$ cat config.mk
export PLATFORM = asap7
export DESIGN_NAME = regfile_wb_arbiter
export DESIGN_NICKNAME = d
export VERILOG_FILES = /design/src/rtl/regfile_wb_arbiter.sv
export SDC_FILE = /design/constraint.sdc
export NUM_CORES = 1
export LEC_CHECK = 0
export BUFFER_PORTS_ARGS = -buffer_cell BUFx3_ASAP7_75t_R
export CORE_UTILIZATION = 45
export CORNER = BC
export DETAILED_ROUTE_END_ITERATION = 7
export GPL_TIMING_DRIVEN = 0
export PLACE_DENSITY = 0.85
export SYNTH_ARGS = -nofsm -noshare
export SYNTH_HDL_FRONTEND = slang
export SYNTH_SLANG_ARGS = --single-unit
$ cat constraint.sdc
# times in ps, capacitances in fF
create_clock -name clk -period 220 [get_ports clk]
set_input_delay 22 -clock clk [delete_from_list [all_inputs] [get_ports clk]]
set_output_delay 22 -clock clk [all_outputs]
set_load 10 [all_outputs]
$ cat src/rtl/regfile_wb_arbiter.sv
// Two-port writeback arbiter (ALU / load unit) into a single register-file write port,
// with round-robin tie-break and a 32-entry pending-write scoreboard for hazard checks.
module regfile_wb_arbiter #(
  parameter int XLEN = 32
) (
  input  logic            clk,
  input  logic            rst,
  input  logic            a_valid,
  input  logic [4:0]      a_addr,
  input  logic [XLEN-1:0] a_data,
  output logic            a_ready,
  input  logic            b_valid,
  input  logic [4:0]      b_addr,
  input  logic [XLEN-1:0] b_data,
  output logic            b_ready,
  input  logic            iss_valid,
  input  logic [4:0]      iss_addr,
  input  logic [4:0]      rs1_addr,
  input  logic [4:0]      rs2_addr,
  output logic            rs1_busy,
  output logic            rs2_busy,
  output logic            rf_we,
  output logic [4:0]      rf_waddr,
  output logic [XLEN-1:0] rf_wdata
);

  typedef enum logic {LAST_A = 1'b0, LAST_B = 1'b1} arb_state_e;

  arb_state_e      state, state_nxt;
  logic            grant_a, grant_b;
  logic            hs;
  logic [4:0]      hs_addr;
  logic [XLEN-1:0] hs_data;
  logic [31:0]     busy, busy_nxt;

  // Arbiter state register; LAST_B out of reset so the first tie goes to A.
  always_ff @(posedge clk or posedge rst) begin
    if (rst) state <= LAST_B;
    else     state <= state_nxt;
  end

  always_comb begin
    state_nxt = state;
    if (grant_a)      state_nxt = LAST_A;
    else if (grant_b) state_nxt = LAST_B;
  end

  always_comb begin
    grant_a = 1'b0;
    grant_b = 1'b0;
    if (!rst) begin
      if (a_valid && b_valid) begin
        grant_a = (state == LAST_B);
        grant_b = (state == LAST_A);
      end else begin
        grant_a = a_valid;
        grant_b = b_valid;
      end
    end
  end

  assign a_ready = grant_a;
  assign b_ready = grant_b;

  assign hs      = grant_a | grant_b;
  assign hs_addr = grant_a ? a_addr : b_addr;
  assign hs_data = grant_a ? a_data : b_data;

  // One-cycle registered write port; x0 handshakes complete but never raise rf_we.
  always_ff @(posedge clk or posedge rst) begin
    if (rst) begin
      rf_we    <= 1'b0;
      rf_waddr <= '0;
      rf_wdata <= '0;
    end else begin
      rf_we <= hs && (hs_addr != 5'd0);
      if (hs) begin
        rf_waddr <= hs_addr;
        rf_wdata <= hs_data;
      end
    end
  end

  // Clear is applied before set so an issue to the same register keeps it busy.
  always_comb begin
    busy_nxt = busy;
    if (hs && hs_addr != 5'd0)          busy_nxt[hs_addr]  = 1'b0;
    if (iss_valid && iss_addr != 5'd0)  busy_nxt[iss_addr] = 1'b1;
    busy_nxt[0] = 1'b0;
  end

  always_ff @(posedge clk or posedge rst) begin
    if (rst) busy <= '0;
    else     busy <= busy_nxt;
  end

  assign rs1_busy = busy[rs1_addr];
  assign rs2_busy = busy[rs2_addr];

endmodule

$ cat asap7_excerpts/config.mk
# From asap7/config.mk (excerpt)
# The design's config.mk overrides what is set with ?=.
export DONT_USE_CELLS          = *x1p*_ASAP7* *xp*_ASAP7*
export DONT_USE_CELLS          += SDF* ICG*
export PLACE_DENSITY ?= 0.60
export MIN_ROUTING_LAYER       ?= M2
export MIN_CLK_ROUTING_LAYER   ?= M4
export MAX_ROUTING_LAYER       ?= M7
$ cat asap7_excerpts/tech.lef
# From asap7/lef/asap7_tech_1x_201209.lef (excerpt)
LAYER M1
  TYPE ROUTING ;
  DIRECTION VERTICAL ;
  PITCH 0.036 ;
  WIDTH 0.018 ;
END M1
LAYER M2
  TYPE ROUTING ;
  DIRECTION HORIZONTAL ;
  WIDTH 0.018 ;
  PITCH 0.045 0.036 ;
END M2
LAYER M3
  TYPE ROUTING ;
  DIRECTION VERTICAL ;
  PITCH 0.036 ;
  WIDTH 0.018 ;
END M3
LAYER M4
  TYPE ROUTING ;
  DIRECTION HORIZONTAL ;
  PITCH 0.048 ;
  WIDTH 0.024 ;
END M4
LAYER M5
  TYPE ROUTING ;
  DIRECTION VERTICAL ;
  PITCH 0.048 ;
  WIDTH 0.024 ;
END M5
LAYER M6
  TYPE ROUTING ;
  DIRECTION HORIZONTAL ;
  PITCH 0.064 ;
  WIDTH 0.032 ;
END M6
LAYER M7
  TYPE ROUTING ;
  DIRECTION VERTICAL ;
  PITCH 0.064 ;
  WIDTH 0.032 ;
  TYPE ROUTING ;
  DIRECTION VERTICAL ;
END M7
# From asap7/lef/asap7sc7p5t_28_R_1x_220121a.lef (excerpt)
SITE asap7sc7p5t
  CLASS CORE ;
  SIZE 0.054 BY 0.270 ;
END asap7sc7p5t
$ cat asap7_excerpts/setRC.tcl
# From asap7/setRC.tcl (excerpt)
# kohm/um and fF/um, for estimates until the routed wires are extracted.
set_layer_rc -layer M2 -resistance 4.62311E-02 -capacitance 1.84542E-01
set_layer_rc -layer M3 -resistance 3.63251E-02 -capacitance 1.53955E-01
set_layer_rc -layer M4 -resistance 2.03083E-02 -capacitance 1.89434E-01
set_layer_rc -layer M5 -resistance 1.93005E-02 -capacitance 1.71593E-01
set_layer_rc -layer M6 -resistance 1.18619E-02 -capacitance 1.76146E-01
set_layer_rc -layer M7 -resistance 1.25311E-02 -capacitance 1.47030E-01
set_wire_rc -signal -resistance 3.23151E-02 -capacitance 1.73323E-01
set_wire_rc -clock -resistance 5.13971E-02 -capacitance 1.44549E-01
$ cat asap7_excerpts/cells.lib
/* Parts of the Liberty data used for synthesis and timing (excerpt, values as in the source). It
   holds, for a selection of cell families, the type with the most total area after synthesis of run
   1. It also covers part of the worst setup path after synthesis of run 1. Delay tables are given
   for some arcs of that path. Of an arc's conditions, only those that set its delay on the path are
   kept. The other tables are samples, cut to their first index points. All files have the units and
   conditions of the first. Other cells, attributes and tables are omitted. */
/* asap7/lib/NLDM/asap7sc7p5t_INVBUF_RVT_FF_nldm_220122.lib.gz */
library (asap7sc7p5t_INVBUF_RVT_FF_nldm_211120) {
  delay_model : table_lookup;
  capacitive_load_unit (1,ff);
  leakage_power_unit : "1pW";
  time_unit : "1ps";
  voltage_unit : "1V";
  nom_temperature : 0;
  nom_voltage : 0.77;
  operating_conditions (PVT_0P77V_0C) {
    process : 1;
    temperature : 0;
    voltage : 0.77;
  }
  lu_table_template (delay_template_7x7_x1) {
    variable_1 : input_net_transition;
    variable_2 : total_output_net_capacitance;
  }
  cell (BUFx3_ASAP7_75t_R) {
    area : 0.08748;
    pin (Y) {
      direction : output;
      function : "A";
      timing () {
        related_pin : "A";
        timing_sense : positive_unate;
        timing_type : combinational;
        cell_rise (delay_template_7x7_x1) {
          index_1 ("5, 10, 20, 40, 80, 160, 320");
          index_2 ("1.44, 2.88, 5.76, 11.52, 23.04, 46.08, 92.16");
          values ( \
            "11.5991, 13.2707, 16.1685, 21.4832, 31.7658, 52.1587, 92.8633", \
            "13.1278, 14.7776, 17.6644, 22.9715, 33.2555, 53.6453, 94.3518", \
            "15.8255, 17.495, 20.3944, 25.6585, 35.9459, 56.3511, 97.0527", \
            "19.397, 21.1285, 24.0605, 29.4169, 39.6587, 60.0748, 100.767", \
            "24.01, 25.8579, 28.8689, 34.2457, 44.549, 64.9698, 105.804", \
            "29.7434, 31.8028, 35.0564, 40.4207, 50.6544, 71.1613, 111.883", \
            "36.184, 38.5544, 42.1955, 48.0169, 58.3653, 78.6883, 119.356" \
          );
        }
      }
    }
    pin (A) {
      direction : input;
      capacitance : 0.693513;
    }
  }
}
/* asap7/lib/NLDM/asap7sc7p5t_OA_RVT_FF_nldm_211120.lib.gz */
library (asap7sc7p5t_OA_RVT_FF_nldm_211120) {
  lu_table_template (delay_template_7x7_x1) {
    variable_1 : input_net_transition;
    variable_2 : total_output_net_capacitance;
  }
  cell (OA21x2_ASAP7_75t_R) {
    area : 0.10206;
    leakage_power () {
      value : 118.393;
    }
    pin (Y) {
      direction : output;
      function : "(A1 * B) + (A2 * B)";
    }
    pin (A1) {
      direction : input;
      capacitance : 0.618357;
    }
    pin (A2) {
      direction : input;
      capacitance : 0.64849;
    }
    pin (B) {
      direction : input;
      capacitance : 0.636321;
    }
  }
  cell (OAI21x1_ASAP7_75t_R) {
    area : 0.11664;
    pin (Y) {
      direction : output;
      function : "(!A1 * !A2) + (!B)";
      timing () {
        related_pin : "B";
        timing_sense : negative_unate;
        timing_type : combinational;
        when : "(!A1 * A2)";
        cell_fall (delay_template_7x7_x1) {
          index_1 ("5, 10, 20, 40, 80, 160, 320");
          index_2 ("0.72, 1.44, 2.88, 5.76, 11.52, 23.04, 46.08");
          values ( \
            "6.41503, 7.94793, 10.8912, 16.7177, 28.2227, 51.147, 97.0031", \
            "7.78411, 9.36725, 12.2977, 18.1639, 29.6751, 52.5956, 98.4508", \
            "9.66994, 11.7389, 15.2334, 21.1872, 32.652, 55.5896, 101.466", \
            "12.1052, 14.8063, 19.3571, 26.8192, 38.8282, 61.7045, 107.501", \
            "15.1958, 18.5703, 24.6103, 34.2527, 49.8587, 74.4561, 119.809", \
            "19.0765, 23.6156, 31.3625, 44.044, 64.2325, 95.8091, 145.462", \
            "23.9002, 29.6323, 39.6863, 56.1053, 82.5741, 124.173, 187.561" \
          );
        }
      }
    }
    pin (A1) {
      direction : input;
      capacitance : 1.23921;
    }
    pin (A2) {
      direction : input;
      capacitance : 1.07892;
    }
    pin (B) {
      direction : input;
      capacitance : 1.37889;
    }
  }
}
/* asap7/lib/NLDM/asap7sc7p5t_SIMPLE_RVT_FF_nldm_211120.lib.gz */
library (asap7sc7p5t_SIMPLE_RVT_FF_nldm_250407) {
  lu_table_template (delay_template_7x7) {
    variable_1 : input_net_transition;
    variable_2 : total_output_net_capacitance;
  }
  cell (NAND2x1_ASAP7_75t_R) {
    area : 0.08748;
    cell_leakage_power : 73.0228;
    leakage_power () {
      value : 73.0228;
    }
    pin (Y) {
      direction : output;
      function : "(!A) + (!B)";
      timing () {
        related_pin : "B";
        timing_sense : negative_unate;
        timing_type : combinational;
        cell_rise (delay_template_7x7) {
          index_1 ("5, 10, 20, 40, 80, 160, 320");
          index_2 ("0.72, 1.44, 2.88, 5.76, 11.52, 23.04, 46.08");
          values ( \
            "6.22961, 8.31209, 12.2772, 19.9626, 35.14, 65.3641, 125.764", \
            "7.80387, 9.91639, 13.8902, 21.6295, 36.8554, 67.1283, 127.512", \
            "10.0462, 12.84, 17.2648, 25.0184, 40.2995, 70.6058, 131.058", \
            "13.3297, 16.99, 22.7989, 31.8865, 47.2529, 77.6117, 138.115", \
            "18.2496, 23.0692, 30.6842, 42.7136, 61.0688, 91.7357, 152.261", \
            "25.8527, 32.0535, 42.1948, 58.0262, 82.2779, 119.461, 180.477", \
            "38.1517, 46.3585, 59.5284, 80.5217, 112.785, 161.697, 236.168" \
          );
        }
      }
    }
    pin (A) {
      direction : input;
      capacitance : 1.07898;
    }
    pin (B) {
      direction : input;
      capacitance : 1.08055;
    }
  }
}
/* asap7/lib/NLDM/asap7sc7p5t_SEQ_RVT_FF_nldm_220123.lib */
library (asap7sc7p5t_SEQ_RVT_FF_nldm_220123) {
  power_lut_template (passive_power_template_7x1) {
    variable_1 : input_transition_time;
  }
  cell (DFFASRHQNx1_ASAP7_75t_R) {
    area : 0.37908;
    leakage_power () {
      value : 190.671;
    }
    pin (QN) {
      direction : output;
      function : "IQN";
    }
    pin (CLK) {
      direction : input;
      capacitance : 0.503152;
      internal_power () {
        when : "(!D * !RESETN * !SETN * !QN)";
        rise_power (passive_power_template_7x1) {
          index_1 ("5, 10, 20");
          values ( \
            "0.3345, 0.32966, 0.324972" \
          );
        }
      }
    }
    pin (D) {
      direction : input;
      capacitance : 0.623429;
    }
    pin (RESETN) {
      direction : input;
      capacitance : 0.802909;
    }
    pin (SETN) {
      direction : input;
      capacitance : 1.16446;
    }
    ff (IQN,IQNN) {
      clear : "!SETN";
      clocked_on : "CLK";
      next_state : "!D";
      preset : "!RESETN";
    }
  }
}
-- Cells and area after synthesis of run 1, for the excerpt's cell types
- cells by type (cell type ; count ; total area (sq um)):
    DFFASRHQNx1 ; 70 ; 26.536
    NAND2x1 ; 81 ; 7.086
    OA21x2 ; 42 ; 4.287
    OAI21x1 ; 23 ; 2.683
    BUFx3 ; 3 ; 0.262
    other types (24) ; 325 ; 27.906
    total ; 544 ; 68.759

-- Slew, load and delay along the worst setup path after synthesis of run 1
OpenSTA, ideal clock, no wires.
- kind: input-to-reg
- input arrival: 22.0 ps
- arcs (cell type ; timing arc ; transitions ; slew at the input (ps) ; fanout ; output load (fF) ; cell delay (ps)):
    INVx1 ; A->Y ; fall->rise ; 0.0 ; 2 ; 1.31 ; 5.1
    BUFx3 ; A->Y ; rise->rise ; 8.6 ; 79 ; 63.03 ; 68.2
    OAI21x1 ; B->Y ; rise->fall ; 129.4 ; 10 ; 5.68 ; 40.0
    BUFx2 ; A->Y ; fall->fall ; 52.4 ; 10 ; 7.78 ; 33.8
    BUFx2 ; A->Y ; fall->fall ; 23.3 ; 10 ; 10.81 ; 31.0
    NAND2x1 ; B->Y ; fall->rise ; 29.6 ; 1 ; 0.64 ; 11.3
    OA21x2 ; B->Y ; rise->rise ; 12.5 ; 1 ; 0.62 ; 16.1
- arrival: 227.5 ps
- required time: 205.3 ps
- setup slack: -22.2 ps

==> results of run 1 <==
==> logic make-up after synthesis <==
group           Yosys count  share of synthesized area
other cells               1                  0.0006361
compound gates          159                     0.2458
buf+inv                 113                    0.09309
flops                    70                     0.3859
simple gates            201                     0.2746
==> stage by stage <==
| stage | hold WS (ps) | TNS, ps | total power, mW | std cells | setup slack [ps] |
|---|---|---|---|---|---|
| after floorplan | 32.10 | 0 | 1.193 | 613 | 2.677 |
| after global placement | 38.41 | -1187 | 1.364 | 835 | -35.70 |
| after detailed placement | 38.51 | -1342 | 1.371 | 835 | -39.02 |
| after CTS | 0.03673 | -32.15 | 1.764 | 875 | -17.29 |
| after global routing | 0.001353 | -48.13 | 1.848 | 910 | -23.44 |
| final | -0.2343 | -34.86 | 1.801 | 910 | -17.46 |
==> cells in the final DEF (no fill, tap or decap), types with 17 or more instances in the layout <==
cell and instances:
INVx1 77, OA21x2 42, AND5x1 18, OA211x2 20
BUFx3 152, NAND2x1 81, AND2x2 48, AND4x1 17
TIEHIx1 70, BUFx2 61, OAI21x1 23, AO21x1 46
DFFASRHQNx1 70
==> layer usage <==
layer / global-route usage / vias to the layer above / share of wire / routed length (microns)
M7: 0 / - / 0 / 0
M4: 0.05748 / 80 / 0.17 / 282
M1: - / 2348 / - / -
M2: 0.2074 / 3130 / 0.33 / 561
M6: 0 / 0 / 0 / 0
M5: 0.02638 / 0 / 0.038 / 64
M3: 0.1863 / 508 / 0.47 / 798
==> area by class of cell <==
cell class	instances	area [sq um]
plain buffers	33	3.091
tie cells	70	3.062
fillers	734	56.29
flip-flops and latches	70	26.54
clock buffers	12	1.502
well taps	90	2.624
multi-input cells	360	35.97
clock inverters	4	0.3353
repair buffers	191	16.58
inverters	80	3.601
==> worst max-delay path: stages, from the launching register on <==
cell	delay (ps)
DFFASRHQNx1	47
BUFx3	17
NOR2x1	8
AO21x1	16
AO32x1	21
OR5x1	26
AND4x1	14
BUFx6f	17
==> power by group through the flow <==
stage                     registers (mW)  logic, mW  clock network [mW]
final                              0.669      0.770               0.362
after CTS                          0.669      0.735               0.361
after global routing               0.675      0.796               0.377
after detailed placement           0.689      0.682                   0
after floorplan                    0.672      0.521                   0
after global placement             0.688      0.676                   0
==> worst max-delay path by stage <==
stage,cells after the start,endpoint
floorplan,7,rf_wdata[28]$_DFFE_PP0P_
global placement,8,rf_wdata[24]$_DFFE_PP0P_
detailed placement,8,rf_wdata[27]$_DFFE_PP0P_
CTS,6,rs1_busy
global route,6,rs1_busy
finish,7,rs2_busy
==> state kept, by name, indices dropped and copies added, names as in the netlist <==
name and flops:
rf_wdata 32, busy 31, rf_waddr 5, rf_we 1, state 1
==> what timing repair did <==
item                                   4_1_cts  5_1_grt
setup buffers                                9       13
pin swaps                                   11        4
setup endpoints to repair                   22        4
endpoints found under the hold margin       12       21
gates resized for setup                     13        5
gates cloned                                 0        1
hold buffers                                15       21
==> flow_metrics.env, run 1 <==
export IMPL_outcome="finished with violations"
export IMPL_violations="hold timing, setup timing"
export IMPL_cts_tree="built"
export IMPL_r2r_cells=9
export IMPL_setup_ws_ps=-17.46
export IMPL_r2r_start="state$_DFFE_PP1P_"
export IMPL_grt_max_degree=80
export IMPL_rows=45
export IMPL_crit_arrival_ps=215
export IMPL_period_share=1.079
export IMPL_timing_final_hold_violations=1
export IMPL_drt_iter0_drc=203
export IMPL_die_h_microns=14.36
export IMPL_coreArea_sq_um=149.6
export IMPL_combPwrFrac=0.427
export IMPL_rrSetupSlack_ps=5
export IMPL_fin_util=0.6237
export IMPL_criticalPathCategory="flop to primary output"
export IMPL_path_clk_slew_ps=20
export IMPL_worst_pin_slew_ps=131.2
export IMPL_reg2reg_to="busy[18]$_DFF_PP0_"
export IMPL_initial_utilization=0.4596
export IMPL_drv_slew=0
export IMPL_holdWs_ps=-0.2343
export IMPL_yosysMostFrequentCell="NAND2x1"
export IMPL_syn_area_sq_um=68.76
export IMPL_area_growth_pct=35.69
export IMPL_insertion_delay_ps=47
export IMPL_track_usage=0.09726
export IMPL_drv_cap=0
export IMPL_synth_seq_cells=70
export IMPL_crit_start="busy[17]$_DFF_PP0_"
export IMPL_grt_remaining_overflow=0
export IMPL_skew_ps=3.137
export IMPL_wl_microns=1706
export IMPL_hold_depth=4
export IMPL_startpoint_type="flop"
export IMPL_cts_buffer_depth=2
export IMPL_worst_endpoint_required_ps=198
export IMPL_synthTopCellsByCount="81 x NAND2x1, 77 x INVx1, 70 x DFFASRHQNx1"
export IMPL_die_area_sq_um=206.2
export IMPL_ys_seq_area_frac=0.3859
export IMPL_placedInstanceArea_sq_um=85.98
export IMPL_synth_cell_types=29
export IMPL_drive_gt1_frac=0.4427
export IMPL_vias=6066
export IMPL_grt_pass1_wl_microns=2620
export IMPL_dp_hpwl_microns=1275
export IMPL_synth_top_cell_by_area="DFFASRHQNx1"
export IMPL_power_per_cell_area_nw_per_um2=19310
export IMPL_drc=0
export IMPL_wl_per_cell_microns=1.875
export IMPL_io_pins=136
export IMPL_ant_nets=0
export IMPL_intPower_mw=1.111
export IMPL_dr_pass1_iters=4
export IMPL_period_minus_slack_ps=237.5
export IMPL_antenna_cells=0
export IMPL_numCtsBuffers=9
export IMPL_clock_sinks=70
export IMPL_syn_inst=544
export IMPL_grt_pass1_vias=5511
export IMPL_hp_class="input port to flop"
export IMPL_ys_warn_count=1
export IMPL_clkPwrFrac=0.201
export IMPL_synth_area_per_cell_sq_um=0.1264
export IMPL_setup_viol=2
export IMPL_drt_vias_per_instance=6.666
export IMPL_synthTopCellsByArea="DFFASRHQNx1 39%, NAND2x1 10%, OA21x2 6.2%"
export IMPL_min_from="iss_addr[0]"
export IMPL_max_freq_ghz=4.211
export IMPL_p_sw_uw=690.7
export IMPL_async_flop_share=1.000
export IMPL_seqPwrFrac=0.372
export IMPL_cp_end_kind="primary output"
export IMPL_fin_area_sq_um=93.30
export IMPL_nets=909
export IMPL_slew_limit_headroom=0.5899
export IMPL_crit_fanout=2
export IMPL_routabilityCongestion=0.5892
export IMPL_sw_frac_of_total=0.3835
export IMPL_dieWidth_microns=14.36
export IMPL_leakage_nw=51.63
export IMPL_ir_worst_vdd_mv=4.906
export IMPL_cts_max_level=3
export IMPL_synth_top_area_frac=0.3859
export IMPL_rsz0062_at_grt="true"
export IMPL_whs_endpoint="busy[6]$_DFF_PP0_"
export IMPL_synthFlopType="DFFASRHQNx1"
export IMPL_port_buffers=132
export IMPL_root_buffer="BUFx4"
Note: power is estimated with default switching activity, not from simulation.
==> run 2, diff against run 1 <==
- CAP_MARGIN: default -> 40
- SETUP_SLACK_MARGIN: default -> 50.0
==> run 2 against run 1 <==
The flow finishes with violations (setup timing). Flip-flop and latch count unchanged. Design area increased by 8.3%. Combinational power increased by 8.1%. Utilization increased by 5.1 points. Worst setup slack got worse by 2.0 ps. First-iteration DRC count increased by 16%. Critical endpoint is now rs1_busy. Routed wire length increased by 10%. Count of clock-buffer cells in the layout unchanged. Clock skew increased by 0.088 ps. Register-to-register slack got worse by 3 ps. Non-clock buffer count increased by 10.
==> flow_metrics.env, run 2 (synthesized netlist as in run 1, its figures left out) <==
export IMPL_ant_nets=0
export IMPL_combPwrFrac=0.447
export IMPL_power_per_cell_area_nw_per_um2=18420
export IMPL_track_usage=0.1083
export IMPL_largest_reg_flops=32
export IMPL_setup_ws_ps=-19.44
export IMPL_fill_cells=642
export IMPL_final_setup_tns_ps=-34.01
export IMPL_area_growth_pct=46.88
export IMPL_cp_end_kind="primary output"
export IMPL_violations="setup timing"
export IMPL_antenna_cells=0
export IMPL_crit_fanout=3
export IMPL_cpMostUsedCell="OA211x2"
export IMPL_min_from="b_data[11]"
export IMPL_leakage_nw=59.85
export IMPL_clkPwrFrac=0.192
export IMPL_max_freq_ghz=4.176
export IMPL_path_clk_slew_ps=17
export IMPL_p_sw_uw=714.8
export IMPL_sw_frac_of_total=0.3843
export IMPL_critPathTopFamily="compound AO/OA/AOI/OAI gates"
export IMPL_rsz0062_at_grt="true"
export IMPL_seqPwrFrac=0.361
export IMPL_final_common_cell="BUFx3"
export IMPL_hp_class="input port to flop"
export IMPL_root_buffer="BUFx4"
export IMPL_cts_tree="built"
export IMPL_ir_worst_vdd_mv=5.599
export IMPL_crit_arrival_ps=217
export IMPL_startpoint_type="flop"
export IMPL_wl_per_cell_microns=2.039
export IMPL_insertion_delay_ps=47
export IMPL_intPower_mw=1.145
export IMPL_cp_slowest_stage_delay_ps=52
export IMPL_wl_microns=1878
export IMPL_drv_slew=0
export IMPL_r2r_cells=9
export IMPL_port_buffers=132
export IMPL_skew_ps=3.225
export IMPL_routabilityCongestion=0.5967
export IMPL_grt_pass1_wl_microns=2921
export IMPL_coreArea_sq_um=149.6
export IMPL_outcome="finished with violations"
export IMPL_timing_final_hold_violations=0
export IMPL_clock_sinks=70
export IMPL_drt_iter0_drc=235
export IMPL_period_minus_slack_ps=239.4
export IMPL_r2r_start="state$_DFFE_PP1P_"
export IMPL_whs_endpoint="rf_wdata[11]$_DFFE_PP0P_"
export IMPL_cts_max_level=3
export IMPL_grt_remaining_overflow=0
export IMPL_die_area_sq_um=206.2
export IMPL_die_h_microns=14.36
export IMPL_drv_cap=0
export IMPL_slew_limit_headroom=0.7364
export IMPL_cts_buffer_depth=2
export IMPL_dieWidth_microns=14.36
export IMPL_crit_slowest_cell="DFFASRHQNx1"
export IMPL_dp_hpwl_microns=1312
export IMPL_nets=920
export IMPL_period_share=1.088
export IMPL_grt_pass1_vias=5922
export IMPL_drt_vias_per_instance=6.798
export IMPL_crit_buf_inv=1
export IMPL_dr_pass1_iters=4
export IMPL_numCtsBuffers=9
export IMPL_path_cells="NAND2x1 -> OA211x2 -> OR3x1 -> OA211x2 -> OA211x2 -> BUFx6f"
export IMPL_rows=45
export IMPL_criticalPathCategory="flop to primary output"
export IMPL_hold_depth=3
export IMPL_setup_viol=2
export IMPL_layout_common_cells="146 x BUFx3, 80 x NAND2x1, 77 x INVx1"
export IMPL_top_regs="rf_wdata x32, busy x31, rf_waddr x5"
export IMPL_worst_pin_slew_ps=84.36
export IMPL_drive_gt1_frac=0.4681
export IMPL_io_pins=136
export IMPL_dp_slack_ps=0.6875
export IMPL_regMostFlops="rf_wdata"
export IMPL_rrSetupSlack_ps=3
export IMPL_drc=0
export IMPL_reg2reg_to="busy[13]$_DFF_PP0_"
export IMPL_grt_max_degree=80
export IMPL_vias=6261
export IMPL_initial_utilization=0.4596
export IMPL_power_total_mw=1.860
export IMPL_worst_endpoint_required_ps=198
run 2: routing by layer:
layer | up-vias | part of all wire | routed length (microns) | global-route usage
M7 | - | 0 | 0 | 0
M6 | 0 | 0 | 0 | 0
M5 | 2 | 0.036 | 68 | 0.03392
M4 | 86 | 0.14 | 255 | 0.04892
M3 | 519 | 0.50 | 940 | 0.2222
M2 | 3282 | 0.33 | 613 | 0.2233
M1 | 2372 | - | - | -
run 2: worst max-delay path by stage:
stage                         endpoint  cells after the start                from
2_1_floorplan        busy[5]$_DFF_PP0_                      7   state$_DFFE_PP1P_
3_3_place_gp   rf_wdata[1]$_DFFE_PP0P_                      8                 rst
3_5_place_dp   rf_wdata[2]$_DFFE_PP0P_                      8                 rst
4_1_cts                       rs1_busy                      6  busy[26]$_DFF_PP0_
5_1_grt                       rs1_busy                      6  busy[26]$_DFF_PP0_
6_report                      rs1_busy                      6  busy[10]$_DFF_PP0_
run 2: through the flow:
stage | hold slack, ps | util | std cells | cell area [sq um]
floorplan | 32.06 | - | 613 | 74.30
global placement | 38.66 | 0.5914 | 835 | 88.47
detailed placement | 38.36 | 0.5914 | 835 | 88.47
CTS | 0.01980 | 0.6615 | 908 | 98.95
global route | 0.1549 | 0.6751 | 921 | 101.0
finish | 0.8053 | 0.6751 | 921 | 101.0
run 2: worst register-to-register path, delay by kind of cell (launching register included):
family	cells	stage delay, ps
AND/OR/NAND/NOR	3	65
buffers and inverters	4	72
flip-flops	1	46
AO/OA/AOI/OAI	2	29
run 2: timing repair:
action | CTS | global route
setup buffers | 23 | 5
pin swaps | 36 | 32
cloned | 10 | 1
hold buffers | 24 | 7
endpoints found under the hold margin | 24 | 7
endpoints found under the setup margin | 73 | 73
resized for setup | 69 | 15
run 2: power by group through the flow:
stage / registers, mW / clock network, mW / logic [mW]
6_report: 0.671 / 0.357 / 0.832
5_1_grt: 0.676 / 0.371 / 0.858
4_1_cts: 0.671 / 0.357 / 0.805
3_5_place_dp: 0.690 / 0 / 0.699
3_3_place_gp: 0.687 / 0 / 0.691
2_1_floorplan: 0.671 / 0 / 0.538
run 2: layout make-up:
type                    count  area [sq um]  area share
clock buffers              12         1.458     0.01444
multi-input cells         361         39.10      0.3872
tie cells                  70         3.062     0.03032
inverters                  80         3.630     0.03595
repair buffers            201         19.48      0.1929
flip-flops and latches     70         26.54      0.2627
plain buffers              33         4.768     0.04721
well taps                  90         2.624     0.02599
clock inverters             4        0.3353    0.003320
